<file path="config.mk">
export PLATFORM = asap7
export DESIGN_NAME = ws2811_frame_sequencer
export DESIGN_NICKNAME = d
export VERILOG_FILES = /design/src/rtl/ws2811_frame_sequencer.sv
export SDC_FILE = /design/constraint.sdc
export NUM_CORES = 1
export LEC_CHECK = 0
export BUFFER_PORTS_ARGS = -buffer_cell BUFx2_ASAP7_75t_R
export CORE_MARGIN = 1
export CORE_UTILIZATION = 50
export CORNER = TC
export DETAILED_ROUTE_END_ITERATION = 10
export PLACE_DENSITY = 0.77
export SLEW_MARGIN = 20
export SYNTH_ARGS = -nofsm -noshare
export SYNTH_HDL_FRONTEND = slang
export SYNTH_SLANG_ARGS = --single-unit
</file>
<file path="constraint.sdc">
# times in ps, capacitances in fF
create_clock -name clkIN -period 994 [get_ports clkIN]
set_input_delay 198.8 -clock clkIN [delete_from_list [all_inputs] [get_ports clkIN]]
set_output_delay 198.8 -clock clkIN [all_outputs]
set_load 1 [all_outputs]
</file>
<file path="src/rtl/ws2811_frame_sequencer.sv">
// WS2811 frame sequencer: pulls LED_COUNT pixels over valid/ready, serialises them MSB-first
// as timed high/low bit symbols, then holds the line low for the latch period.
module ws2811_frame_sequencer #(
    parameter int LED_COUNT    = 8,
    parameter int BIT_CYCLES   = 125,
    parameter int T0H_CYCLES   = 25,
    parameter int T1H_CYCLES   = 60,
    parameter int RESET_CYCLES = 2500,
    localparam int IW = (LED_COUNT > 1) ? $clog2(LED_COUNT) : 1
) (
    input  logic          clkIN,
    input  logic          nResetIN,
    input  logic          startIN,
    input  logic [23:0]   pixelIN,
    input  logic          pixelValidIN,
    output logic          pixelReadyOUT,
    output logic [IW-1:0] ledIndexOUT,
    output logic          busyOUT,
    output logic          doneOUT,
    output logic          underrunOUT,
    output logic          dataOUT,
    output logic [1:0]    stateDbgOUT
);

    localparam int BCW = (BIT_CYCLES > 1) ? $clog2(BIT_CYCLES) : 1;
    localparam int TW  = (RESET_CYCLES > 1) ? $clog2(RESET_CYCLES) : 1;

    localparam logic [BCW-1:0] BIT_LAST = BCW'(BIT_CYCLES - 1);
    localparam logic [BCW-1:0] T0H_C    = BCW'(T0H_CYCLES);
    localparam logic [BCW-1:0] T1H_C    = BCW'(T1H_CYCLES);
    localparam logic [TW-1:0]  TMR_LAST = TW'(RESET_CYCLES - 1);
    localparam logic [IW-1:0]  LED_LAST = IW'(LED_COUNT - 1);

    typedef enum logic [1:0] {
        IDLE  = 2'd0,
        LOAD  = 2'd1,
        SEND  = 2'd2,
        LATCH = 2'd3
    } state_t;

    state_t         state, state_n;
    logic [BCW-1:0] bit_cnt, bit_cnt_n;
    logic [4:0]     bit_idx, bit_idx_n;
    logic [23:0]    shift, shift_n;
    logic [IW-1:0]  led_idx, led_idx_n;
    logic [TW-1:0]  tmr, tmr_n;
    logic           underrun_n, ready_n, busy_n, done_n, data_n;
    logic           transfer;

    // Handshake: a pixel moves on any rising clkIN edge where pixelValidIN and pixelReadyOUT
    // are both high; pixelReadyOUT is a flop that is high exactly while the FSM sits in LOAD.
    assign transfer    = pixelValidIN && pixelReadyOUT;
    assign ledIndexOUT = led_idx;
    assign stateDbgOUT = state;

    always_ff @(posedge clkIN or negedge nResetIN) begin
        if (!nResetIN) begin
            state         <= IDLE;
            bit_cnt       <= '0;
            bit_idx       <= '0;
            shift         <= '0;
            led_idx       <= '0;
            tmr           <= '0;
            underrunOUT   <= 1'b0;
            pixelReadyOUT <= 1'b0;
            busyOUT       <= 1'b0;
            doneOUT       <= 1'b0;
            dataOUT       <= 1'b0;
        end else begin
            state         <= state_n;
            bit_cnt       <= bit_cnt_n;
            bit_idx       <= bit_idx_n;
            shift         <= shift_n;
            led_idx       <= led_idx_n;
            tmr           <= tmr_n;
            underrunOUT   <= underrun_n;
            pixelReadyOUT <= ready_n;
            busyOUT       <= busy_n;
            doneOUT       <= done_n;
            dataOUT       <= data_n;
        end
    end

    // tmr doubles as the LOAD stall counter and the LATCH low-time counter.
    always_comb begin
        state_n    = state;
        bit_cnt_n  = bit_cnt;
        bit_idx_n  = bit_idx;
        shift_n    = shift;
        led_idx_n  = led_idx;
        tmr_n      = tmr;
        underrun_n = underrunOUT;
        done_n     = 1'b0;

        unique case (state)
            IDLE: begin
                if (startIN) begin
                    state_n    = LOAD;
                    led_idx_n  = '0;
                    underrun_n = 1'b0;
                    tmr_n      = '0;
                end
            end
            LOAD: begin
                if (transfer) begin
                    shift_n   = pixelIN;
                    bit_idx_n = 5'd23;
                    bit_cnt_n = '0;
                    tmr_n     = '0;
                    state_n   = SEND;
                end else if (tmr == TMR_LAST) begin
                    underrun_n = 1'b1;
                    tmr_n      = '0;
                end else begin
                    tmr_n = tmr + 1'b1;
                end
            end
            SEND: begin
                if (bit_cnt == BIT_LAST) begin
                    bit_cnt_n = '0;
                    if (bit_idx != 5'd0) begin
                        bit_idx_n = bit_idx - 5'd1;
                        shift_n   = {shift[22:0], 1'b0};
                    end else if (led_idx < LED_LAST) begin
                        led_idx_n = led_idx + 1'b1;
                        tmr_n     = '0;
                        state_n   = LOAD;
                    end else begin
                        tmr_n   = '0;
                        state_n = LATCH;
                    end
                end else begin
                    bit_cnt_n = bit_cnt + 1'b1;
                end
            end
            LATCH: begin
                if (tmr == TMR_LAST) begin
                    tmr_n   = '0;
                    done_n  = 1'b1;
                    state_n = IDLE;
                end else begin
                    tmr_n = tmr + 1'b1;
                end
            end
            default: state_n = IDLE;
        endcase

        // Outputs are registered from next-state values so they line up with the state flops.
        ready_n = (state_n == LOAD);
        busy_n  = (state_n != IDLE);
        data_n  = (state_n == SEND) && (bit_cnt_n < (shift_n[23] ? T1H_C : T0H_C));
    end

endmodule

</file>
==> flow_summary.ini, run 1 <==
[timing]
period_share = 0.4345
max_slew_margin = 0.3852
slew_viol_final = 0
fmax_mhz = 2315
timing.final.ws_setup_ps = 562.1
rsz0062_at_grt = false
tns_ps = 0
finalClockSkew_ps = 6.302
min_period_ps = 431.9
setup_viol = 0
tightestPinTransition_ps = 196.7
hold_viol = 0

[clocking]
cts_buffers = 9
hold_buffers = 0
cts_sinks = 58
postCtsResizedCells = 0
tritoncts = done
clk_pin_slew_ps = 29
h-tree-depth = 3
post-cts-setup-buffers = 0
clk_latency_ps = 62
cts_root_buf = BUFx2
clk_path_buf_depth = 2

[final_layout]
register_area_um2 = 21.99
stdcell_count = 485
fin_area_um2 = 54.44
multi_input_area_um2 = 20.75
antenna_cells = 0
drive_above_1_share = 0.2843
fin_util = 0.5994
syn2layout_area_growth_pct = 16.07
final_cell_mix = DFFASRHQNx1 (58), TIEHIx1 (58), INVx1 (50), BUFx2 (46), AND2x2 (27)
fillCellCount = 469
fin_nets = 440

[hold_path]
hold_class = flip-flop to flip-flop
holdCritStartpoint = bit_idx[4]
hold_depth = 1
hold_end = bit_idx[4]

[route]
drc = 0
viasPerCell = 6.930
drt-pass1-iter-count = 4
ant_nets = 0
wire_per_inst_um = 1.763
drtIter0Drc = 133
vias = 3361
drt_wl_total_um = 855

[setup_path]
path_max_fanout = 25
worstReg2RegStart = bit_cnt[2]
path_cells = OR3x1, OR5x1, NOR2x1, AO221x1, AO221x1, OA211x2
crit_path_top_delay_cell = DFFASRHQNx1
critPathMostFrequentCell = AO221x1
r2r-end = dataOUT
max_stage_delay_ps = 90
ff2ff_setup_slack_ps = 562
cp_top_family = simple AND/OR/NAND/NOR gates
cp.arrival_ps = 474
worstPathRequired_ps = 1036
end_kind = flip-flop
rr_worst_depth = 6
path_class = flip-flop to flip-flop
crit_buf_inv = 0
cp-start-kind = flip-flop

[place]
place_ws_ps = 504.1
dpl_cell_area_um2 = 52.31
place_inst = 469
io_buffers = 37
routabilityCongestion = 0.5254
hpwlAfterDp_um = 605.7

[floorplanning]
floorplan.initialDensity = 0.5164
die-area_um2 = 136.5
coreArea_um2 = 90.83
row_count = 35
fp.dieH_um = 11.69
ios = 38
die_w_um = 11.69

[yosys]
yosys.area_share.simple = 0.2033
ys_warn_count = 1
synthAdderAreaFrac = 0
synth_xor_xnor_area_share = 0.006839
synth_comb_area_leader = compound AO/OA/AOI/OAI gates
ys_seq_area_frac = 0.4688
synthFlopType = DFFASRHQNx1
synth_compound_area_frac = 0.2322
async_flop_share = 1.000
netlist_instances = 327
synth_area_um2 = 46.90
yosysUniqueCellTypes = 31
synth-seq-cells = 58
avgSynthCellArea_um2 = 0.1434

[power_and_ir_drop]
ir_worst_vdd_uv = 1330
leakage_nw = 36.05
cellPowerDensity_mw_per_mm2 = 5251

[grt]
grt_pass1_wl_um = 1409
grt_use_m3 = 0.1597
overflow = 0
grt_pass1_vias = 3055
grt_util_m2 = 0.1795
busiest_layer = M2
grt_use_m4 = 0.02453
grt_max_degree = 59
grt_use_total = 0.07873

[job]
max_cap_violations = 0

[outcome]
outcome = finished clean
-- layer usage --
metal,vias to the layer above,wire (µm)
M7,-,0
M6,0,0
M5,0,19
M4,25,98
M3,237,423
M2,1855,314
M1,1244,-
-- cells in the mapped netlist (2+ instances only) --
cell type    instances  share of area
AOI21x1              2         0.0050
INVx1               50          0.047
NOR2x1              13          0.024
AO221x1             26          0.081
AND5x1               2         0.0050
OA21x2              16          0.035
OA211x2              4         0.0099
NAND2x1             15          0.028
OA221x2              2         0.0099
BUFx2               19          0.030
AND3x1               6          0.011
DFFASRHQNx1         58           0.47
OR4x1                6          0.013
OAI21x1             13          0.032
AO32x1               3         0.0075
XNOR2x2              2         0.0068
AND2x2              27          0.050
INVx2                2         0.0025
AO22x1               2         0.0056
OR3x1               14          0.026
AND4x1               7          0.015
BUFx6f               3         0.0093
OR5x1                4         0.0099
OR2x2                9          0.017
AO21x1              16          0.030
-- worst max-delay path by stage --
stage,startpoint,endpoint,slack [ps],cells past startpoint
floorplan,pixelValidIN,dataOUT,569,8
global placement,pixelValidIN,dataOUT,513,6
detailed placement,pixelValidIN,dataOUT,504,6
CTS,pixelValidIN,dataOUT,564,6
global route,bit_cnt[2],dataOUT,550,6
finish,bit_cnt[2],dataOUT,562,6
-- per-stage QoR --
| stage | hold WS [ps] | power, W |
|---|---|---|
| 2_1_floorplan | 53.82 | 0.0002276 |
| 3_3_place_gp | 55.44 | 0.0002359 |
| 3_5_place_dp | 56.41 | 0.0002380 |
| 4_1_cts | 55.25 | 0.0002856 |
| 5_1_grt | 57.02 | 0.0002966 |
| 6_report | 55.83 | 0.0002859 |
-- report_power, final --
part / internal, W / leakage [nW] / switching [W]
sequential: 0.0000971 / 9.49 / 0.0000264
combinational: 0.0000557 / 24.8 / 0.0000582
clock: 0.0000245 / 1.78 / 0.0000240
-- layout make-up --
class,count,area share
clock buffers,13,0.02598
inverters,52,0.04231
repair buffers,39,0.06133
flip-flops and latches,58,0.4039
well taps,70,0.03749
multi-input cells,194,0.3811
tie cells,58,0.04660
clock inverters,1,0.001339
-- registers in the layout, summed over array words and instances (netlist names) --
| register | cells |
|---|---|
| busyOUT | 1 |
| stateDbgOUT | 2 |
| tmr | 12 |
| dataOUT | 1 |
| underrunOUT | 1 |
| ledIndexOUT | 3 |
| doneOUT | 1 |
| bit_idx | 5 |
| bit_cnt | 7 |
| shift | 24 |
| pixelReadyOUT | 1 |
-- cells by family (layout without fill, tap and decap cells) --
family	count (synthesis)	after routing
DFF	58	58
AOI/OAI and AO/OA	88	88
other	1	58
and+or+nand+nor	104	104
xor gates and xnor gates	2	2
buffers and inverters	74	105
Note: power is estimated with default switching activity, not from simulation.
==> run 2, diff against run 1 <==
==> constraint.sdc (replaced) <==
# times in ps, capacitances in fF
create_clock -name clkIN -period 429 [get_ports clkIN]
set_input_delay 85.8 -clock clkIN [delete_from_list [all_inputs] [get_ports clkIN]]
set_output_delay 85.8 -clock clkIN [all_outputs]
set_load 1 [all_outputs]
==> flow_summary.ini, run 2 (synthesized netlist as in run 1, its figures left out) <==
[final_layout]
antenna_cells = 0
fin_nets = 443
largest_reg_flops = 24
fillCellCount = 448
largest-register = shift
final_cell_mix = DFFASRHQNx1 (58), TIEHIx1 (58), INVx1 (50), BUFx2 (47), AND2x2 (27)
reg.largest.list = shift (24), tmr (12), bit_cnt (7)
syn2layout_area_growth_pct = 17.07
drive_above_1_share = 0.2929
fin_area_um2 = 54.91

[grt]
grt_pass1_vias = 2938
grt_max_degree = 59
grt_pass1_wl_um = 1368
overflow = 0
grt_use_total = 0.07702

[timing]
min_period_ps = 364.2
finalClockSkew_ps = 6.291
period_share = 0.8489
max_slew_margin = 0.6924
fmax_mhz = 2746
hold_viol = 0
tns_ps = 0
setup_viol = 0
rsz0062_at_grt = false
slew_viol_final = 0
tightestPinTransition_ps = 98.44

[route]
drc = 0
drt_wl_total_um = 853
wire_per_inst_um = 1.741
viasPerCell = 6.855
ant_nets = 0
vias = 3359
drtIter0Drc = 99
drt-pass1-iter-count = 4

[clocking]
clk_path_buf_depth = 2
cts_root_buf = BUFx2
cts_buffers = 9
h-tree-depth = 3
tritoncts = done
postCtsResizedCells = 0
clk_pin_slew_ps = 32
hold_buffers = 0
post-cts-setup-buffers = 0
clk_latency_ps = 61
cts_sinks = 58

[setup_path]
path_class = flip-flop to flip-flop
max_stage_delay_ps = 90
cp-start-kind = flip-flop
path_cells = OR3x1, OR5x1, OR2x2, AO21x1, OR5x1, NAND2x1
path_max_fanout = 7
critPathMostFrequentCell = OR5x1
crit_path_top_delay_cell = DFFASRHQNx1
worstPathRequired_ps = 471
cp.arrival_ps = 406
end_kind = flip-flop

[place]
hpwlAfterDp_um = 594.5
dpl_cell_area_um2 = 52.58
io_buffers = 37
routabilityCongestion = 0.5195

[outcome]
outcome = finished clean

[floorplanning]
row_count = 35
coreArea_um2 = 90.83
die_w_um = 11.69
floorplan.initialDensity = 0.5164
die-area_um2 = 136.5
ios = 38
fp.dieH_um = 11.69

[power_and_ir_drop]
leakage_nw = 36.87
power_w = 0.0006733
cellPowerDensity_mw_per_mm2 = 12260
ir_worst_vdd_uv = 2975

[hold_path]
hold_class = input port to async pin

[job]
max_cap_violations = 0
-- run 2: changes by cell type in the layout (fill, tap and decap cells not counted), sizes merged --
cell / previous run / this run
BUF: 52 / 56
INV: 53 / 54
-- run 2: layout make-up --
class,instances,area [µm²],area share
flip-flops and latches,58,21.99,0.4004
multi-input cells,194,20.75,0.3779
repair buffers,42,3.601,0.06559
tie cells,58,2.537,0.04620
inverters,52,2.304,0.04195
well taps,70,2.041,0.03717
clock buffers,14,1.516,0.02762
clock inverters,2,0.1750,0.003186
-- run 2: routing by layer --
| metal | wire length (µm) | GRT usage | vias to the layer above |
|---|---|---|---|
| M7 | 0 | 0 | - |
| M6 | 0 | 0 | 0 |
| M5 | 18 | 0.02265 | 0 |
| M4 | 104 | 0.02483 | 23 |
| M3 | 404 | 0.1420 | 222 |
| M2 | 326 | 0.1905 | 1862 |
| M1 | - | - | 1252 |
-- run 2: critical path: cells and delay by family (launching register included) --
family             cells  cell delay (ps)
and+or+nand+nor        5              215
DFF                    1               90
AOI/OAI and AO/OA      1               38
-- run 2: final timing paths --
kind / start / end / slack (ps) / depth (start not counted)
setup / recovery: bit_cnt[2] / ledIndexOUT[2] / 65 / 6
hold / removal: nResetIN / shift[8] / 21 / 1
setup reg to reg: bit_cnt[2] / ledIndexOUT[2] / 65 / 6
hold reg to reg: bit_idx[4] / bit_idx[4] / 55 / 1
max in group asynchronous: nResetIN / bit_cnt[6] / 309 / 3
min in group clkIN: pixelIN[0] / shift[0] / 42 / 2
-- run 2: report_power, final --
group	leakage [nW]	switching, W	internal [W]
Clock	2.05	0.0000597	0.0000622
Combinational	25.3	0.000136	0.000130
Sequential	9.49	0.0000605	0.000225
-- run 2: through the flow --
| step | instances | utilization | setup WS, ps | hold WS (ps) |
|---|---|---|---|---|
| 3_3_place_gp | 472 | 0.5788 | 78.36 | 56.58 |
| 4_1_cts | 488 | 0.5974 | 66.53 | 39.18 |
| 5_1_grt | 490 | 0.6045 | 56.75 | 16.31 |
| 3_5_place_dp | 472 | 0.5788 | 72.79 | 56.70 |
| 2_1_floorplan | 384 | - | 75.73 | 53.82 |
| 6_report | 490 | 0.6045 | 64.83 | 20.73 |
==> run 3, diff against run 2 <==
--- a/config.mk
+++ b/config.mk
@@ -5,12 +5,13 @@
 export SDC_FILE = /design/constraint.sdc
 export NUM_CORES = 1
 export LEC_CHECK = 0
+export ABC_AREA = 1
 export BUFFER_PORTS_ARGS = -buffer_cell BUFx2_ASAP7_75t_R
 export CORE_MARGIN = 1
 export CORE_UTILIZATION = 50
 export CORNER = TC
 export DETAILED_ROUTE_END_ITERATION = 10
-export PLACE_DENSITY = 0.77
+export PLACE_DENSITY = 0.8
 export SLEW_MARGIN = 20
 export SYNTH_ARGS = -nofsm -noshare
 export SYNTH_HDL_FRONTEND = slang
==> constraint.sdc (replaced) <==
# times in ps, capacitances in fF
create_clock -name clkIN -period 320 [get_ports clkIN]
set_input_delay 64 -clock clkIN [delete_from_list [all_inputs] [get_ports clkIN]]
set_output_delay 64 -clock clkIN [all_outputs]
set_load 1 [all_outputs]
==> flow_summary.ini, run 3 <==
[yosys]
synth_compound_area_frac = 0.1954
synth-seq-cells = 58
ys_warn_count = 1
avgSynthCellArea_um2 = 0.1427
yosysUniqueCellTypes = 29
synth_comb_area_leader = simple AND/OR/NAND/NOR gates
netlist_instances = 339
synth_xor_xnor_area_share = 0.03316
synth_area_leaders = DFFASRHQNx1 (45%), AO221x1 (6.6%), INVx1 (5.7%)
yosysMostFrequentCell = INVx1
synthAdderAreaFrac = 0
synth_top_cell_by_area = DFFASRHQNx1
ys_seq_area_frac = 0.4546
yosys.area.top_type_share = 0.4546
synth_area_um2 = 48.36
synthTopCellsByCount = INVx1 (63), DFFASRHQNx1 (58), AND3x1 (27)
async_flop_share = 1.000
synthFlopType = DFFASRHQNx1
yosys.area_share.simple = 0.2345

[route]
wire_per_inst_um = 1.621
vias = 3339
ant_nets = 0
drt_wl_total_um = 846
wl_m4_um = 80
drt-pass1-iter-count = 4
drtIter0Drc = 93
drc = 0
m3WireLength_um = 437
viasPerCell = 6.397
drt-m2-wl_um = 302

[timing]
tns_ps = 0
slew_viol_final = 0
rsz0062_at_grt = false
hold_viol = 0
tightestPinTransition_ps = 131.1
max_slew_margin = 0.5904
min_period_ps = 303.1
setup_viol = 0
fmax_mhz = 3300
finalClockSkew_ps = 7.267
period_share = 0.9471
hold_ws_ps = 11.23

[power_and_ir_drop]
ir_worst_vdd_uv = 4681
seqPwrFrac = 0.366
comb_power_share = 0.497
leakage_nw = 36.79
cellPowerDensity_mw_per_mm2 = 18400
power_frac_clock = 0.138
internal_power_w = 0.0005905
switchingPower_w = 0.0004657
netSwitchingFraction = 0.4409

[final_layout]
reg.largest.list = shift (24), tmr (12), bit_cnt (7)
largest-register = shift
largest_reg_flops = 24
antenna_cells = 0
layout_commonest_cell = INVx1
syn2layout_area_growth_pct = 18.72
fin_nets = 473
final_cell_mix = INVx1 (63), DFFASRHQNx1 (58), TIEHIx1 (58), BUFx2 (46), AND3x1 (27)
drive_above_1_share = 0.2333

[grt]
grt_pass1_wl_um = 1417
grt_use_total = 0.07861
grt_pass1_vias = 3236
overflow = 0
grt_max_degree = 32

[setup_path]
critPathMostFrequentCell = AOI21x1
path_max_fanout = 7
worstPathRequired_ps = 367
end_kind = flip-flop
max_stage_delay_ps = 94
path_class = flip-flop to flip-flop
cp-startpoint = stateDbgOUT[0]
worstReg2RegStart = stateDbgOUT[0]
crit_path_top_delay_cell = DFFASRHQNx1
crit_buf_inv = 4
cp-start-kind = flip-flop
cp.arrival_ps = 350
path_cells = NAND2x2, INVx6, OAI21x1, BUFx3, INVx1, AOI21x1, INVx2, AOI21x1, NAND2x1, NOR2x2
cp_top_family = flip-flops

[clocking]
cts_root_buf = BUFx2
cts_sinks = 58
postCtsResizedCells = 0
h-tree-depth = 3
cts_buffers = 9
post-cts-setup-buffers = 0
clk_path_buf_depth = 2
clk_latency_ps = 65
clk_pin_slew_ps = 35
tritoncts = done
hold_buffers = 0

[floorplanning]
row_count = 36
floorplan.initialDensity = 0.5091
coreArea_um2 = 95.00
die-area_um2 = 140.0
die_w_um = 11.83
fp.dieH_um = 11.83
ios = 38

[hold_path]
hold_class = input port to async pin

[outcome]
outcome = finished clean

[place]
io_buffers = 37
hpwlAfterDp_um = 660.9
routabilityCongestion = 0.5545

[job]
max_cap_violations = 0
-- run 3: worst reg2reg max path: stages, from the launching register on --
cell	delay, ps
DFFASRHQNx1	94
NAND2x2	36
INVx6	17
OAI21x1	17
BUFx3	31
INVx1	17
AOI21x1	21
INVx2	12
AOI21x1	14
NAND2x1	15
NOR2x2	11
-- run 3: final cells by class --
cell class / instances / area (µm²)
Tie cell: 58 / 2.537
Tap cell: 72 / 2.100
Inverter: 69 / 3.208
Fill cell: 538 / 37.59
Clock buffer: 11 / 1.035
Clock inverter: 5 / 0.4374
Timing Repair Buffer: 48 / 3.718
Multi-Input combinational cell: 201 / 22.39
Sequential cell: 58 / 21.99
-- run 3: metrics by stage --
stage                     std cells  setup WS, ps  utilization  area (µm²)  total power [W]
after floorplan                 396         11.58            -       50.86        0.0008248
after CTS                       522         17.38       0.6044       57.42         0.001059
after detailed placement        506         24.71       0.5889       55.94        0.0009169
final                           522         16.93       0.6044       57.42         0.001056
after global placement          506         31.28       0.5889       55.94        0.0009083
after global routing            522         7.572       0.6044       57.42         0.001098
-- run 3: metal layers --
layer  share of wire  vias to the layer above  global-route usage
M5             0.030                        0             0.02741
M2              0.36                     1824              0.1698
M3              0.52                      201              0.1634
M7                 0                        -                   0
M4             0.095                       36             0.02443
M6                 0                        0                   0
M1                 -                     1278                   -
-- run 3: power groups by stage --
stage	clock [W]	combinational [W]	sequential (W)
after floorplan	0	0.000445	0.000380
after global placement	0	0.000518	0.000391
after detailed placement	0	0.000524	0.000393
after CTS	0.000146	0.000526	0.000387
after global routing	0.000154	0.000552	0.000393
final	0.000145	0.000524	0.000386
-- run 3: path summary, 6_finish.rpt --
path,to,cells after the start,slack (ps)
min reg2reg,underrunOUT,1,57
max reg2reg,dataOUT,10,17
max in group asynchronous,shift[5],2,216
max,dataOUT,10,17
min in group clkIN,shift[0],2,18
min,stateDbgOUT[1],1,11
-- run 3: cells by family (layout without fill, tap and decap cells) --
| kind of cell | Yosys count | in the layout |
|---|---|---|
| simple gates | 114 | 114 |
| buf+inv | 79 | 133 |
| compound gates | 77 | 77 |
| flops | 58 | 58 |
| xor+xnor | 10 | 10 |
| other cells | 1 | 58 |
